`src/rtl/tick_enable_gen.sv`:
```
// tick_enable_gen: turns a run/stop button, a single-step button and a divide
// value into one-cycle enable pulses for the downstream event counter.
// Build option TICK_GEN_DEBOUNCE_EN: when defined, each synchronised button
// level must stay stable for DB_CYCLES cycles before it is accepted; when
// undefined the synchronised level is used directly and DB_CYCLES is ignored.
module tick_enable_gen #(
  parameter int DIV_WIDTH = 16,
  parameter int DB_CYCLES = 50000
) (
  input  logic                 clk,
  input  logic                 reset,
  input  logic [DIV_WIDTH-1:0] div_value,
  input  logic                 run_btn,
  input  logic                 step_btn,
  output logic                 enable,
  output logic                 running
);

  // A zero-length debounce window would never accept a level change.
  if (DB_CYCLES < 1) begin : g_db_cycles_check
    $error("tick_enable_gen: DB_CYCLES must be at least 1");
  end

  logic run_meta, run_sync;
  logic step_meta, step_sync;
  logic run_db, step_db;
  logic run_db_d, step_db_d;
  logic run_press, step_press;

  // Two-flop synchronisers for the raw, asynchronous button inputs.
  always_ff @(posedge clk or negedge reset) begin
    if (!reset) begin
      run_meta  <= 1'b0;
      run_sync  <= 1'b0;
      step_meta <= 1'b0;
      step_sync <= 1'b0;
    end else begin
      run_meta  <= run_btn;
      run_sync  <= run_meta;
      step_meta <= step_btn;
      step_sync <= step_meta;
    end
  end

`ifdef TICK_GEN_DEBOUNCE_EN
  localparam int DB_CW = $clog2(DB_CYCLES + 1);
  localparam logic [DB_CW-1:0] DB_LAST = DB_CW'(DB_CYCLES - 1);

  logic [DB_CW-1:0] run_cnt, step_cnt;

  // Run button debounce: count consecutive cycles of disagreement with the
  // accepted level; accept the new level once the window has elapsed.
  always_ff @(posedge clk or negedge reset) begin
    if (!reset) begin
      run_db  <= 1'b0;
      run_cnt <= '0;
    end else if (run_sync != run_db) begin
      if (run_cnt == DB_LAST) begin
        run_db  <= run_sync;
        run_cnt <= '0;
      end else begin
        run_cnt <= run_cnt + 1'b1;
      end
    end else begin
      run_cnt <= '0;
    end
  end

  // Step button debounce, same filter as the run button.
  always_ff @(posedge clk or negedge reset) begin
    if (!reset) begin
      step_db  <= 1'b0;
      step_cnt <= '0;
    end else if (step_sync != step_db) begin
      if (step_cnt == DB_LAST) begin
        step_db  <= step_sync;
        step_cnt <= '0;
      end else begin
        step_cnt <= step_cnt + 1'b1;
      end
    end else begin
      step_cnt <= '0;
    end
  end
`else
  assign run_db  = run_sync;
  assign step_db = step_sync;
`endif

  // Rising-edge detect on the accepted levels; releases produce nothing.
  always_ff @(posedge clk or negedge reset) begin
    if (!reset) begin
      run_db_d   <= 1'b0;
      step_db_d  <= 1'b0;
      run_press  <= 1'b0;
      step_press <= 1'b0;
    end else begin
      run_db_d   <= run_db;
      step_db_d  <= step_db;
      run_press  <= run_db & ~run_db_d;
      step_press <= step_db & ~step_db_d;
    end
  end

  // state   | meaning
  // ST_STOP | idle, enable low; run_press starts RUN, step_press issues STEP
  // ST_RUN  | prescaler counts, enable pulses every div_value+1 cycles
  // ST_STEP | the single step pulse cycle; always returns to ST_STOP
  typedef enum logic [1:0] {
    ST_STOP = 2'd0,
    ST_RUN  = 2'd1,
    ST_STEP = 2'd2
  } state_t;

  state_t               state, state_nx;
  logic [DIV_WIDTH-1:0] presc, presc_nx;
  logic                 enable_nx;

  // State, prescaler and registered outputs.
  always_ff @(posedge clk or negedge reset) begin
    if (!reset) begin
      state   <= ST_STOP;
      presc   <= '0;
      enable  <= 1'b0;
      running <= 1'b0;
    end else begin
      state   <= state_nx;
      presc   <= presc_nx;
      enable  <= enable_nx;
      running <= (state_nx == ST_RUN);
    end
  end

  // Next-state, prescaler and enable decode. The >= compare lets a lowered
  // div_value fire immediately instead of wrapping through the full range.
  always_comb begin
    state_nx  = state;
    presc_nx  = presc;
    enable_nx = 1'b0;
    unique case (state)
      ST_STOP: begin
        if (run_press) begin
          state_nx = ST_RUN;
          presc_nx = '0;
        end else if (step_press) begin
          state_nx  = ST_STEP;
          enable_nx = 1'b1;
        end
      end
      ST_RUN: begin
        if (run_press) begin
          state_nx = ST_STOP;
          presc_nx = '0;
        end else if (presc >= div_value) begin
          enable_nx = 1'b1;
          presc_nx  = '0;
        end else begin
          presc_nx = presc + 1'b1;
        end
      end
      ST_STEP: begin
        state_nx = ST_STOP;
      end
      default: begin
        state_nx = ST_STOP;
        presc_nx = '0;
      end
    endcase
  end

endmodule
```
`config.mk`:
```
export PLATFORM = ihp-sg13g2
export DESIGN_NAME = tick_enable_gen
export DESIGN_NICKNAME = d
export VERILOG_FILES = /design/src/rtl/tick_enable_gen.sv
export SDC_FILE = /design/constraint.sdc
export NUM_CORES = 1
export LEC_CHECK = 0
export ABC_AREA = 1
export BUFFER_PORTS_ARGS = -buffer_cell sg13g2_buf_2
export CORE_UTILIZATION = 40
export CTS_BUF_LIST = sg13g2_buf_8
export DETAILED_ROUTE_END_ITERATION = 16
export SYNTH_ARGS = -nofsm -noshare
export SYNTH_HDL_FRONTEND = slang
export SYNTH_SLANG_ARGS = --single-unit
```
`constraint.sdc`:
```
create_clock -name clk -period 1.44 [get_ports clk]
set_clock_uncertainty 0.1 [all_clocks]
set_input_delay 0.36 -clock clk [delete_from_list [all_inputs] [get_ports clk]]
set_output_delay 0.36 -clock clk [all_outputs]
set_load 0.05 [all_outputs]
```
=== Yosys cells after proc, flatten, opt, wreduce, memory -nomap -nowiden ===
Index checks and enable logic that the tools add are counted.

* Latch bits: 0
* Input bits: 20
* Bits in registers: 28
* Bits in read-only memories: 0
* Memory bits (writable): 0
* Memories kept: 0

* Shifts and indexed selects: 0
* Div/mod/pow operators: 0
* Multiply operators: 0
* Add/sub/neg operators: 1
* Eq/ne operators: 4
* $lt $le $gt $ge: 1
* Multiplexer cells: 13
* Reductions and logical operators: 2
* Bitwise logic cells: 5

{| class="wikitable"
|+ Operators by type and width
! kind !! count
|-
| 2-to-1 mux 16 bit || 3
|-
| one-hot mux 16 bit (3 select lines) || 1
|-
| adder 16 x 1 -> 16 bit (second input constant) || 1
|-
| >= comparator 16 bit || 1
|-
| 2-to-1 mux 2 bit || 3
|-
| == test 2 x 1 -> 1 bit (second input constant) || 2
|-
| 2-to-1 mux 1 bit || 4
|-
| one-hot mux 2 bit (2 select lines) || 1
|-
| inverter 1 bit || 3
|-
| bitwise AND 1 bit || 2
|-
| == test 2 bit (second input constant) || 1
|-
| logical NOT 2 bit || 1
|-
| != test 2 bit (second input constant) || 1
|-
| one-hot mux 1 bit (2 select lines) || 1
|-
| AND reduction 2 bit || 1
|}

=== Logic depth before layout (Yosys ltp) ===
Gate-level depths: netlist (run 1).

* Word-level depth: 4
* Mapped depth: 16
* Mapped depth without buffers: 14

=== Worst setup path before layout (run 1) ===
Ideal clock, no wire load.

* Kind: input to register
* Start point: input div_value[3]
* End point: register presc[13]
* Stages on the path: 16
* Path buffers: 2
* Data arrival time: 1.161 ns
* Setup slack: 0.054 ns
* Cells stage by stage: inv_2 > nor2_2 > nor2_1 > nor2_1 > nand2_1 > nand2_1 > nand2_1 > nand2_1 > nand2_1 > nand2_1 > nand2_1 > nand2_2 > nand3_1 > buf_4 > buf_8 > a21oi_2

* Longest elaborated chain between the ends: 4

{| class="wikitable"
|+ RTL lines
! what !! RTL line !! RTL
|-
| start, declared || 12 || <nowiki>input logic [DIV_WIDTH-1:0] div_value,</nowiki>
|-
| >= comparator 16 bit || 154 || <nowiki>end else if (presc >= div_value) begin</nowiki>
|-
| 2-to-1 mux 16 bit || 154 ||
|-
| 2-to-1 mux 16 bit || 151 || <nowiki>if (run_press) begin</nowiki>
|-
| one-hot mux 16 bit (3 select lines) || 140 || <nowiki>unique case (state)</nowiki>
|-
| end signal, assigned || 128 || <nowiki>presc <= presc_nx;</nowiki>
|-
| end, declared || 116 || <nowiki>logic [DIV_WIDTH-1:0] presc, presc_nx;</nowiki>
|}

No other way between the ends.
A chain may end at the register's enable or synchronous reset.

=== Worst setup path in the final report (run 1) ===
* Start point: input div_value[0]
* End point: register presc[4]

Same word-level chain as after synthesis.

==> impl_metrics.yaml, run 1 <==
final_layout:
  nNetsFinal: 239
  fillers: 381
  utilization_pct: 50.82
  stdcell_area_mm2: 0.003311
  drive_above_1_share_pct: 33.94
  diodes: 0
  final_common_cell: "dfrbpq_1"
  fin_cells: 218
  areaGrowthSynthToFinish_pct: 21.42
  largest_reg_flops: 16
  largest_register: "presc"
  final_cell_mix: "dfrbpq_1, inv_1, buf_2"
sta:
  finalHoldViolCount: 0
  slew_viol_final: 0
  max-slew-margin-rel_pct: 90.07
  finalCritPeriodShare_pct: 96.82
  drv_fanout: 0
  fin_crit_ns: 1.394
  setup_slack_ns: 0.04581
  rsz0062_at_grt: "true"
  max_freq_mhz: 717.3
  tightest_slew_ns: 0.2490
  setup_viol: 0
setup_path:
  cp.buffers_inverters: 3
  path_common_cell: "nand2_2"
  cp_top_family: "simple AND/OR/NAND/NOR gates"
  worstPathMaxFanout: 8
  worst_path_largest_cell_delay_ns: 0.16
  endpoint_kind: "flip-flop"
  cp_slowest_cell: "nand3_1"
  critical_path.cell_chain: "buf_16 -> inv_4 -> nor2_2 -> nand2_2 -> nand3_1 -> nand2_1 -> nand2_2 -> nand2_2 -> nand2_2 -> nand2_2 -> nand2_2 -> nand2_2 -> nand2_2 -> nand3_1 -> buf_8 -> a21oi_2"
  worst_ep_required_time_ns: 1.36
  critPathLaunch: "div_value[0]"
  cp-start-kind: "input port"
  regToRegStartpoint: "presc[11]"
  worstSetupPathType: "input port to flip-flop"
  arrival_ns: 1.31
clock_tree:
  h-tree-depth: 2
  root_buffer: "buf_8"
  numCtsBuffers: 5
  path_clk_slew_ns: 0.03
  insertion_delay_ns: 0.14
  cts.sinks: 27
  cts_tree: "built"
  cts_max_path_buffers: 2
routing:
  wl_metal4_um: 17
  drtPass1Iterations: 4
  via_per_inst: 5.376
  drc_errors: 0
  wl_metal3_mm: 1.706
  wire_per_inst_um: 18.69
  vias: 1172
  wirelength_mm: 4.075
  drt_iter0_drc: 36
  wl_metal2_mm: 2.351
  detail-route-antenna-nets: 0
floorplan:
  num_io_pins: 22
  start_util_pct: 41.85
  std_cell_rows: 21
  fp.dieH_um: 117.6
  taps: 0
  core_area_mm2: 0.006516
  die_x_um: 117.6
  dieArea_mm2: 0.01382
placement:
  gp_congestion: 0.4593
  io_buffers: 21
  dpl_cell_area_mm2: 0.002983
  dp_hpwl_mm: 3.099
  post-place-cells: 211
  place_ws_ns: -0.08463
run:
  cap_violations: 0
power:
  leakage_nw: 219.5
  pwr-share-seq_pct: 60.5
  pwr-share-clk_pct: 23.0
  cell_internal_pwr_mw: 1.476
  p_per_area_mw_per_mm2: 558.2
  finalPower_mw: 1.848
  p_comb_share_pct: 16.4
  switching_share_pct: 20.16
  power_switching_mw: 0.3726
  peakVddDrop_mv: 4.815
global_routing:
  antenna_found_initial: 0
  grt.total_usage_pct: 4.164
  grt-ovfl-total: 0
  grt_pass1_vias: 1246
  grt_start_max_net_pins: 9
  grt_pass1_wl_mm: 6.624
logic_synthesis:
  ys_ff_latch: 27
  ys_seq_area_share_pct: 48.51
  synth_nets: 199
  synth_cells: 179
  avgSynthCellArea_um2: 15.23
  syn-cell-area_mm2: 0.002727
  yosys_warnings: 1
  yosysUniqueCellTypes: 31
outcome:
  outcome: "finished clean"
min_path:
  hold_path.startpoint: "step_meta"
  hold_path_class: "flip-flop to flip-flop"
## per-stage QoR
| stage | TNS (ns) | hold WS, ns |
|---|---|---|
| floorplan | 0 | 0.08358 |
| global placement | -0.5849 | 0.08558 |
| detailed placement | -1.112 | 0.08716 |
| CTS | 0 | 0.09510 |
| global route | -0.8387 | 0.09692 |
| finish | 0 | 0.09304 |
## cell type report
| cell class | count | area (um2) | area share (%) |
|---|---|---|---|
| clock buffers | 5 | 117.9 | 3.562 |
| inverters | 30 | 183.3 | 5.534 |
| flip-flops and latches | 27 | 1325 | 40.00 |
| repair buffers | 37 | 428.2 | 12.93 |
| clock inverters | 1 | 5.443 | 0.1644 |
| multi-input cells | 118 | 1252 | 37.81 |
## worst register-to-register path, delay by kind of cell, from the launching register on
kind	cells	stage delay, ns
AO/OA/AOI/OAI	2	0.23
flip-flops	1	0.22
buffers and inverters	2	0.21
AND/OR/NAND/NOR	5	0.47
## metal layers
layer	part of all wire (%)	track usage, %
Metal2	58	10.30
Metal3	42	6.787
Metal4	0.42	0
Metal5	0	0
## path summary, 6_finish.rpt
kind | endpoint | slack, ns | depth (start not counted)
min reg2reg | step_db | 0.09 | 0
max reg2reg | presc[4] | 0.08 | 9
min | step_db | 0.09 | 0
max | presc[4] | 0.05 | 16
min in group asynchronous | run_db_d | 0.35 | 1
max in group asynchronous | presc[4] | 0.62 | 2
## power by group through the flow
stage	Combinational [mW]	Clock (mW)	Sequential (mW)
floorplan	0.165	0	1.14
finish	0.304	0.426	1.12
detailed placement	0.258	0	1.12
CTS	0.259	0.433	1.11
global route	0.341	0.461	1.12
global placement	0.257	0	1.12
## cell usage after synthesis
library cell / instances / area (um2)
and2_1: 1 / 9.072
nor2b_2: 1 / 12.70
nor3_2: 1 / 16.33
nand3b_1: 1 / 12.70
nand4_1: 2 / 21.77
nor2b_1: 6 / 54.43
nand2_2: 2 / 21.77
a221oi_1: 2 / 29.03
dfrbpq_1: 27 / 1323
o21ai_1: 8 / 72.58
buf_8: 1 / 23.59
nor4_2: 1 / 21.77
a21oi_2: 11 / 159.7
nand2_1: 23 / 166.9
a22oi_1: 4 / 43.39
nor2_1: 18 / 130.6
xnor2_1: 9 / 130.6
and2_2: 1 / 10.89
a21oi_1: 7 / 63.50
and3_1: 1 / 12.70
nand3_1: 5 / 45.36
nand2b_1: 5 / 45.36
inv_1: 25 / 136.1
a21o_1: 1 / 12.70
buf_1: 2 / 14.52
xor2_1: 1 / 14.52
inv_2: 5 / 36.29
nor4_1: 2 / 21.77
buf_4: 1 / 14.52
nor3_1: 3 / 27.22
nor2_2: 2 / 21.77
## kinds of logic (layout without fill, tap and decap cells)
family / Yosys count / after routing / synth area share, %
simple gates: 75 / 75 / 23.95
buf+inv: 34 / 73 / 8.251
flops: 27 / 27 / 48.51
xor+xnor: 10 / 10 / 5.323
compound gates: 33 / 33 / 13.97
## timing repair
item	in CTS	in global routing
gates resized for setup	0	32
setup endpoints to repair	0	17
setup buffers	0	1
hold buffers	0	0
No activity file was read; power rests on OpenSTA's default activity.
==> run 2, diff against run 1 <==
--- a/config.mk
+++ b/config.mk
@@ -5,11 +5,11 @@
 export SDC_FILE = /design/constraint.sdc
 export NUM_CORES = 1
 export LEC_CHECK = 0
-export ABC_AREA = 1
 export BUFFER_PORTS_ARGS = -buffer_cell sg13g2_buf_2
-export CORE_UTILIZATION = 40
+export CORE_UTILIZATION = 50
 export CTS_BUF_LIST = sg13g2_buf_8
 export DETAILED_ROUTE_END_ITERATION = 16
+export PLACE_DENSITY = 0.75
 export SYNTH_ARGS = -nofsm -noshare
 export SYNTH_HDL_FRONTEND = slang
 export SYNTH_SLANG_ARGS = --single-unit
==> constraint.sdc (replaced) <==
create_clock -name clk -period 1.2 [get_ports clk]
set_clock_uncertainty 0.1 [all_clocks]
set_input_delay 0.3 -clock clk [delete_from_list [all_inputs] [get_ports clk]]
set_output_delay 0.3 -clock clk [all_outputs]
set_load 0.05 [all_outputs]
==> impl_metrics.yaml, run 2 <==
outcome:
  outcome: "finished with violations"
  violations: "setup timing"
routing:
  wl_metal2_mm: 3.303
  via_per_inst: 5.629
  vias: 1565
  detail-route-antenna-nets: 0
  wirelength_mm: 5.712
  drt_iter0_drc: 118
  drc_errors: 0
  wl_metal4_um: 223
  wl_metal3_mm: 2.185
  top_layer_used: "Metal4"
  drtPass1Iterations: 4
  wire_per_inst_um: 20.55
setup_path:
  critical_path.cell_chain: "buf_8 -> nor2b_2 -> o21ai_1 -> a221oi_1 -> o21ai_1 -> a21o_2 -> buf_8 -> o21ai_1 -> mux2_1"
  path_common_cell: "o21ai_1"
  arrival_ns: 1.41
  cp-start-kind: "input port"
  worstReg2RegEnd: "presc[12]"
  worstPathMaxFanout: 6
  endpoint_kind: "flip-flop"
  regToRegStartpoint: "presc[13]"
  worst_ep_required_time_ns: 1.12
  cp_slowest_cell: "a21o_2"
  r2r_setup_slack_ns: -0.26
  r2r_cells: 8
  worst_path_largest_cell_delay_ns: 0.21
  cp_top_family: "compound AO/OA/AOI/OAI gates"
  worstSetupPathType: "input port to flip-flop"
  cp.buffers_inverters: 2
min_path:
  hold_path.startpoint: "step_meta"
  hold_path_class: "flip-flop to flip-flop"
  whs_path_depth: 0
  hold_end: "step_db"
logic_synthesis:
  yosysMostFrequentCell: "dfrbpq_1"
  synth_comb_area_leader: "simple AND/OR/NAND/NOR gates"
  synth_nets: 194
  yosys_warnings: 1
  synth_top_area_cell: "dfrbpq_1"
  ys_seq_area_share_pct: 47.16
  yosysTopAreaCellShare_pct: 47.16
  muxShareOfSynthArea_pct: 3.234
  synth-compound-area-share_pct: 17.40
  avgSynthCellArea_um2: 16.12
  synth_commonest_cells: "dfrbpq_1, o21ai_1, nand2b_1"
  synth_flop_cell: "dfrbpq_1"
  ys_ff_latch: 27
  yosysUniqueCellTypes: 29
  syn-cell-area_mm2: 0.002805
  synth-xor-area-share_pct: 2.070
  yosys.area_share.simple_pct: 24.64
  synth.area.top_cells: "dfrbpq_1, o21ai_1, nand2b_1, a21o_1, nor2b_1"
  synth_cells: 174
run:
  cap_violations: 0
power:
  cell_internal_pwr_mw: 1.931
  leakage_nw: 119.0
  peakVddDrop_mv: 3.843
  p_comb_share_pct: 25.4
  pwr-share-seq_pct: 53.6
  power_switching_mw: 0.5887
  p_per_area_mw_per_mm2: 657.7
  pwr-share-clk_pct: 21.0
  switching_share_pct: 23.36
sta:
  slew_viol_final: 0
  finalSetupTns_ns: -4.064
  max-slew-margin-rel_pct: 91.29
  tightest_slew_ns: 0.2184
  finalCritPeriodShare_pct: 124.3
  setup_slack_ns: -0.2920
  drv_fanout: 0
  max_freq_mhz: 670.3
  setup_viol: 17
  rsz0062_at_grt: "true"
  finalHoldViolCount: 0
  fin_crit_ns: 1.492
global_routing:
  grt_start_max_net_pins: 9
  grt_pass1_wl_mm: 9.424
  grt_pass1_vias: 1623
  grt.total_usage_pct: 6.899
  antenna_found_initial: 0
  grt-ovfl-total: 0
final_layout:
  largest_reg_flops: 16
  fillers: 258
  final-seq-area_mm2: 0.001332
  diodes: 0
  final_common_cell: "buf_1"
  multiInputGateArea_mm2: 0.001383
  largest_register: "presc"
  nNetsFinal: 297
  areaGrowthSynthToFinish_pct: 36.61
  utilization_pct: 71.71
  final_cell_mix: "buf_1, o21ai_1, buf_2"
  drive_above_1_share_pct: 20.14
floorplan:
  start_util_pct: 52.50
  fp.dieH_um: 109.9
  die_x_um: 109.9
  taps: 0
  num_io_pins: 22
  std_cell_rows: 19
  dieArea_mm2: 0.01208
  core_area_mm2: 0.005343
clock_tree:
  insertion_delay_ns: 0.14
  h-tree-depth: 2
  path_clk_slew_ns: 0.03
  numCtsBuffers: 5
  root_buffer: "buf_8"
  cts.sinks: 27
  cts_tree: "built"
  cts_max_path_buffers: 2
placement:
  dp_hpwl_mm: 4.504
  io_buffers: 21
  gp_congestion: 0.4764
## run 2: area by class of cell
| class | instances | share of cell area (%) |
|---|---|---|
| Timing Repair Buffer | 100 | 23.82 |
| Sequential cell | 27 | 34.75 |
| Inverter | 13 | 1.847 |
| Multi-Input combinational cell | 130 | 36.08 |
| Clock buffer | 5 | 3.078 |
| Clock inverter | 3 | 0.4261 |
## run 2: worst max-delay path by stage
stage	start	end	slack (ns)	cells past startpoint
3_5_place_dp	div_value[14]	presc[12]	-0.50	9
4_1_cts	presc[11]	presc[3]	-0.26	8
3_3_place_gp	div_value[14]	presc[11]	-0.43	9
6_report	div_value[13]	presc[12]	-0.29	9
2_1_floorplan	div_value[0]	presc[6]	-0.23	9
5_1_grt	presc[9]	presc[3]	-0.37	8
## run 2: power groups by stage
| stage | registers (mW) | clock network [mW] | logic, mW |
|---|---|---|---|
| floorplan | 1.40 | 0 | 0.345 |
| global placement | 1.36 | 0 | 0.507 |
| detailed placement | 1.36 | 0 | 0.531 |
| CTS | 1.35 | 0.538 | 0.599 |
| global route | 1.36 | 0.570 | 0.694 |
| finish | 1.35 | 0.529 | 0.640 |
## run 2: timing repair
action / CTS / global route
setup buffers: 17 / 5
pin swaps: 14 / 7
endpoints found under the hold margin: 0 / 0
setup endpoints to repair: 17 / 17
resized for setup: 17 / 8
hold buffers: 0 / 0
## run 2: through the flow
stage	cells	total power, mW	area, um2	hold slack (ns)	setup WS, ns
after floorplan	174	1.748	2841	0.08358	-0.2269
after global placement	259	1.863	3451	0.08500	-0.4283
after detailed placement	259	1.889	3451	0.08576	-0.5019
after CTS	281	2.487	3812	0.09682	-0.2593
after global routing	278	2.621	3832	0.1001	-0.3696
final	278	2.520	3832	0.09498	-0.2920
## run 2: logic make-up (layout without fill, tap and decap cells)
logic type | count (synthesis) | in the layout
AND/OR/NAND/NOR | 75 | 75
AO/OA/AOI/OAI | 46 | 46
flip-flops | 27 | 27
buffers and inverters | 17 | 121
multiplexers | 5 | 5
XOR/XNOR | 4 | 4
## run 2: per-layer routing
| layer | vias to the layer above | global-route usage, % |
|---|---|---|
| Metal1 | 839 | - |
| Metal2 | 688 | 19.66 |
| Metal3 | 38 | 9.349 |
| Metal4 | 0 | 0 |
| Metal5 | - | 0 |
==> run 3, diff against run 2 <==
--- a/config.mk
+++ b/config.mk
@@ -10,6 +10,7 @@
 export CTS_BUF_LIST = sg13g2_buf_8
 export DETAILED_ROUTE_END_ITERATION = 16
 export PLACE_DENSITY = 0.75
+export SKIP_LAST_GASP = 1
 export SYNTH_ARGS = -nofsm -noshare
 export SYNTH_HDL_FRONTEND = slang
 export SYNTH_SLANG_ARGS = --single-unit
==> impl_metrics.yaml, run 3 (synthesis results as in run 2) <==
outcome:
  outcome: "finished with violations"
  violations: "setup timing"
placement:
  post-place-cells: 259
  dp_hpwl_mm: 4.504
  io_buffers: 21
  gp_congestion: 0.4764
clock_tree:
  numCtsBuffers: 5
  h-tree-depth: 2
  cts_hold_buf: 0
  cts_max_path_buffers: 2
  path_clk_slew_ns: 0.03
  insertion_delay_ns: 0.14
  cts_tree: "built"
  cts.sinks: 27
  root_buffer: "buf_8"
sta:
  finalHoldViolCount: 0
  rsz0062_at_grt: "true"
  fin_hold_ws_ns: 0.09496
  tightest_slew_ns: 0.2178
  setup_viol: 17
  max_freq_mhz: 670.2
  max-slew-margin-rel_pct: 91.31
  drv_fanout: 0
  slew_viol_final: 0
  finalSetupTns_ns: -4.097
  setup_slack_ns: -0.2920
  fin_crit_ns: 1.492
  finalCritPeriodShare_pct: 124.3
power:
  peakVddDrop_mv: 3.853
  p_per_area_mw_per_mm2: 657.8
  finalPower_mw: 2.521
  leakage_nw: 119.0
min_path:
  hold_path_class: "flip-flop to flip-flop"
final_layout:
  areaGrowthSynthToFinish_pct: 36.61
  final_common_cell: "buf_1"
  utilization_pct: 71.71
  final_cell_mix: "buf_1, o21ai_1, buf_2"
  largest_reg_flops: 16
  fin_cells: 278
  drive_above_1_share_pct: 20.14
  nNetsFinal: 297
  largest_register: "presc"
  diodes: 0
global_routing:
  grt_util_metal3_pct: 9.349
  grt-busiest-layer: "Metal2"
  grt_pass1_vias: 1623
  grt_pass1_wl_mm: 9.424
  grt.total_usage_pct: 6.899
  grt_start_max_net_pins: 9
  antenna_found_initial: 0
  gr-usage-metal4_pct: 0
  grt-ovfl-total: 0
  grt_use_metal2_pct: 19.66
floorplan:
  core_area_mm2: 0.005343
  num_io_pins: 22
  std_cell_rows: 19
  dieArea_mm2: 0.01208
  start_util_pct: 52.50
  taps: 0
  die_x_um: 109.9
  fp.dieH_um: 109.9
routing:
  drc_errors: 0
  wirelength_mm: 5.714
  vias: 1572
  drt_iter0_drc: 102
  via_per_inst: 5.655
  wire_per_inst_um: 20.55
  detail-route-antenna-nets: 0
  drtPass1Iterations: 4
setup_path:
  endpoint_kind: "flip-flop"
  r2r_cells: 8
  r2r_setup_slack_ns: -0.26
  worstReg2RegEnd: "presc[12]"
  worstPathMaxFanout: 6
  critPathLaunch: "div_value[13]"
  critical_path.cell_chain: "buf_8 -> nor2b_2 -> o21ai_1 -> a221oi_1 -> o21ai_1 -> a21o_2 -> buf_8 -> o21ai_1 -> mux2_1"
  worst_path_largest_cell_delay_ns: 0.21
  cp-start-kind: "input port"
  cp_slowest_cell: "a21o_2"
  crit_end: "presc[12]"
  arrival_ns: 1.41
  cp.buffers_inverters: 2
  path_common_cell: "o21ai_1"
  worstSetupPathType: "input port to flip-flop"
  regToRegStartpoint: "presc[13]"
  cp_num_cells: 9
  worst_ep_required_time_ns: 1.12
  cp_top_family: "compound AO/OA/AOI/OAI gates"
run:
  cap_violations: 0
==> run 3: repair_timing <==
item | in CTS | in global routing
pin swaps | 14 | 6
setup buffers | 17 | 5
endpoints found under the setup margin | 17 | 17
resized for setup | 17 | 8
==> run 3: metal layers <==
layer | vias up | routed length (um)
Metal2 | 696 | 3338
Metal3 | 37 | 2189
Metal4 | 0 | 186
Metal1 | 839 | -
Metal5 | - | 0
==> run 3: stage by stage <==
step	setup slack [ns]	area, um2
2_1_floorplan	-0.2269	2841
3_3_place_gp	-0.4283	3451
3_5_place_dp	-0.5019	3451
4_1_cts	-0.2593	3812
5_1_grt	-0.3696	3832
6_report	-0.2920	3832
==> run 3: worst min path at each step <==
stage | from | to | slack (ns) | depth (start not counted)
floorplan | run_meta | run_db | 0.08 | 0
global placement | step_meta | step_db | 0.08 | 0
detailed placement | step_meta | step_db | 0.09 | 0
CTS | step_meta | step_db | 0.1 | 0
global route | step_meta | step_db | 0.10 | 0
finish | step_meta | step_db | 0.09 | 0
==> run 3: layout make-up <==
cell class	instances	area, um2
repair buffers	100	912.6
fillers	258	1511
clock buffers	5	117.9
flip-flops and latches	27	1332
inverters	13	70.76
clock inverters	3	16.33
multi-input cells	130	1383
==> run 3: where the power goes <==
part | switching (mW) | internal (mW)
Sequential | 0.0340 | 1.32
Combinational | 0.342 | 0.299
Clock | 0.213 | 0.315
Total | 0.589 | 1.93
==> run 3: worst reg2reg max path, stage by stage (launching register included) <==
cell and delay [ns]:
dfrbpq_1 0.21, nand2b_1 0.07, o21ai_1 0.10, a221oi_1 0.18, o21ai_1 0.13, a21o_2 0.21
buf_8 0.10, o21ai_1 0.11, mux2_1 0.13
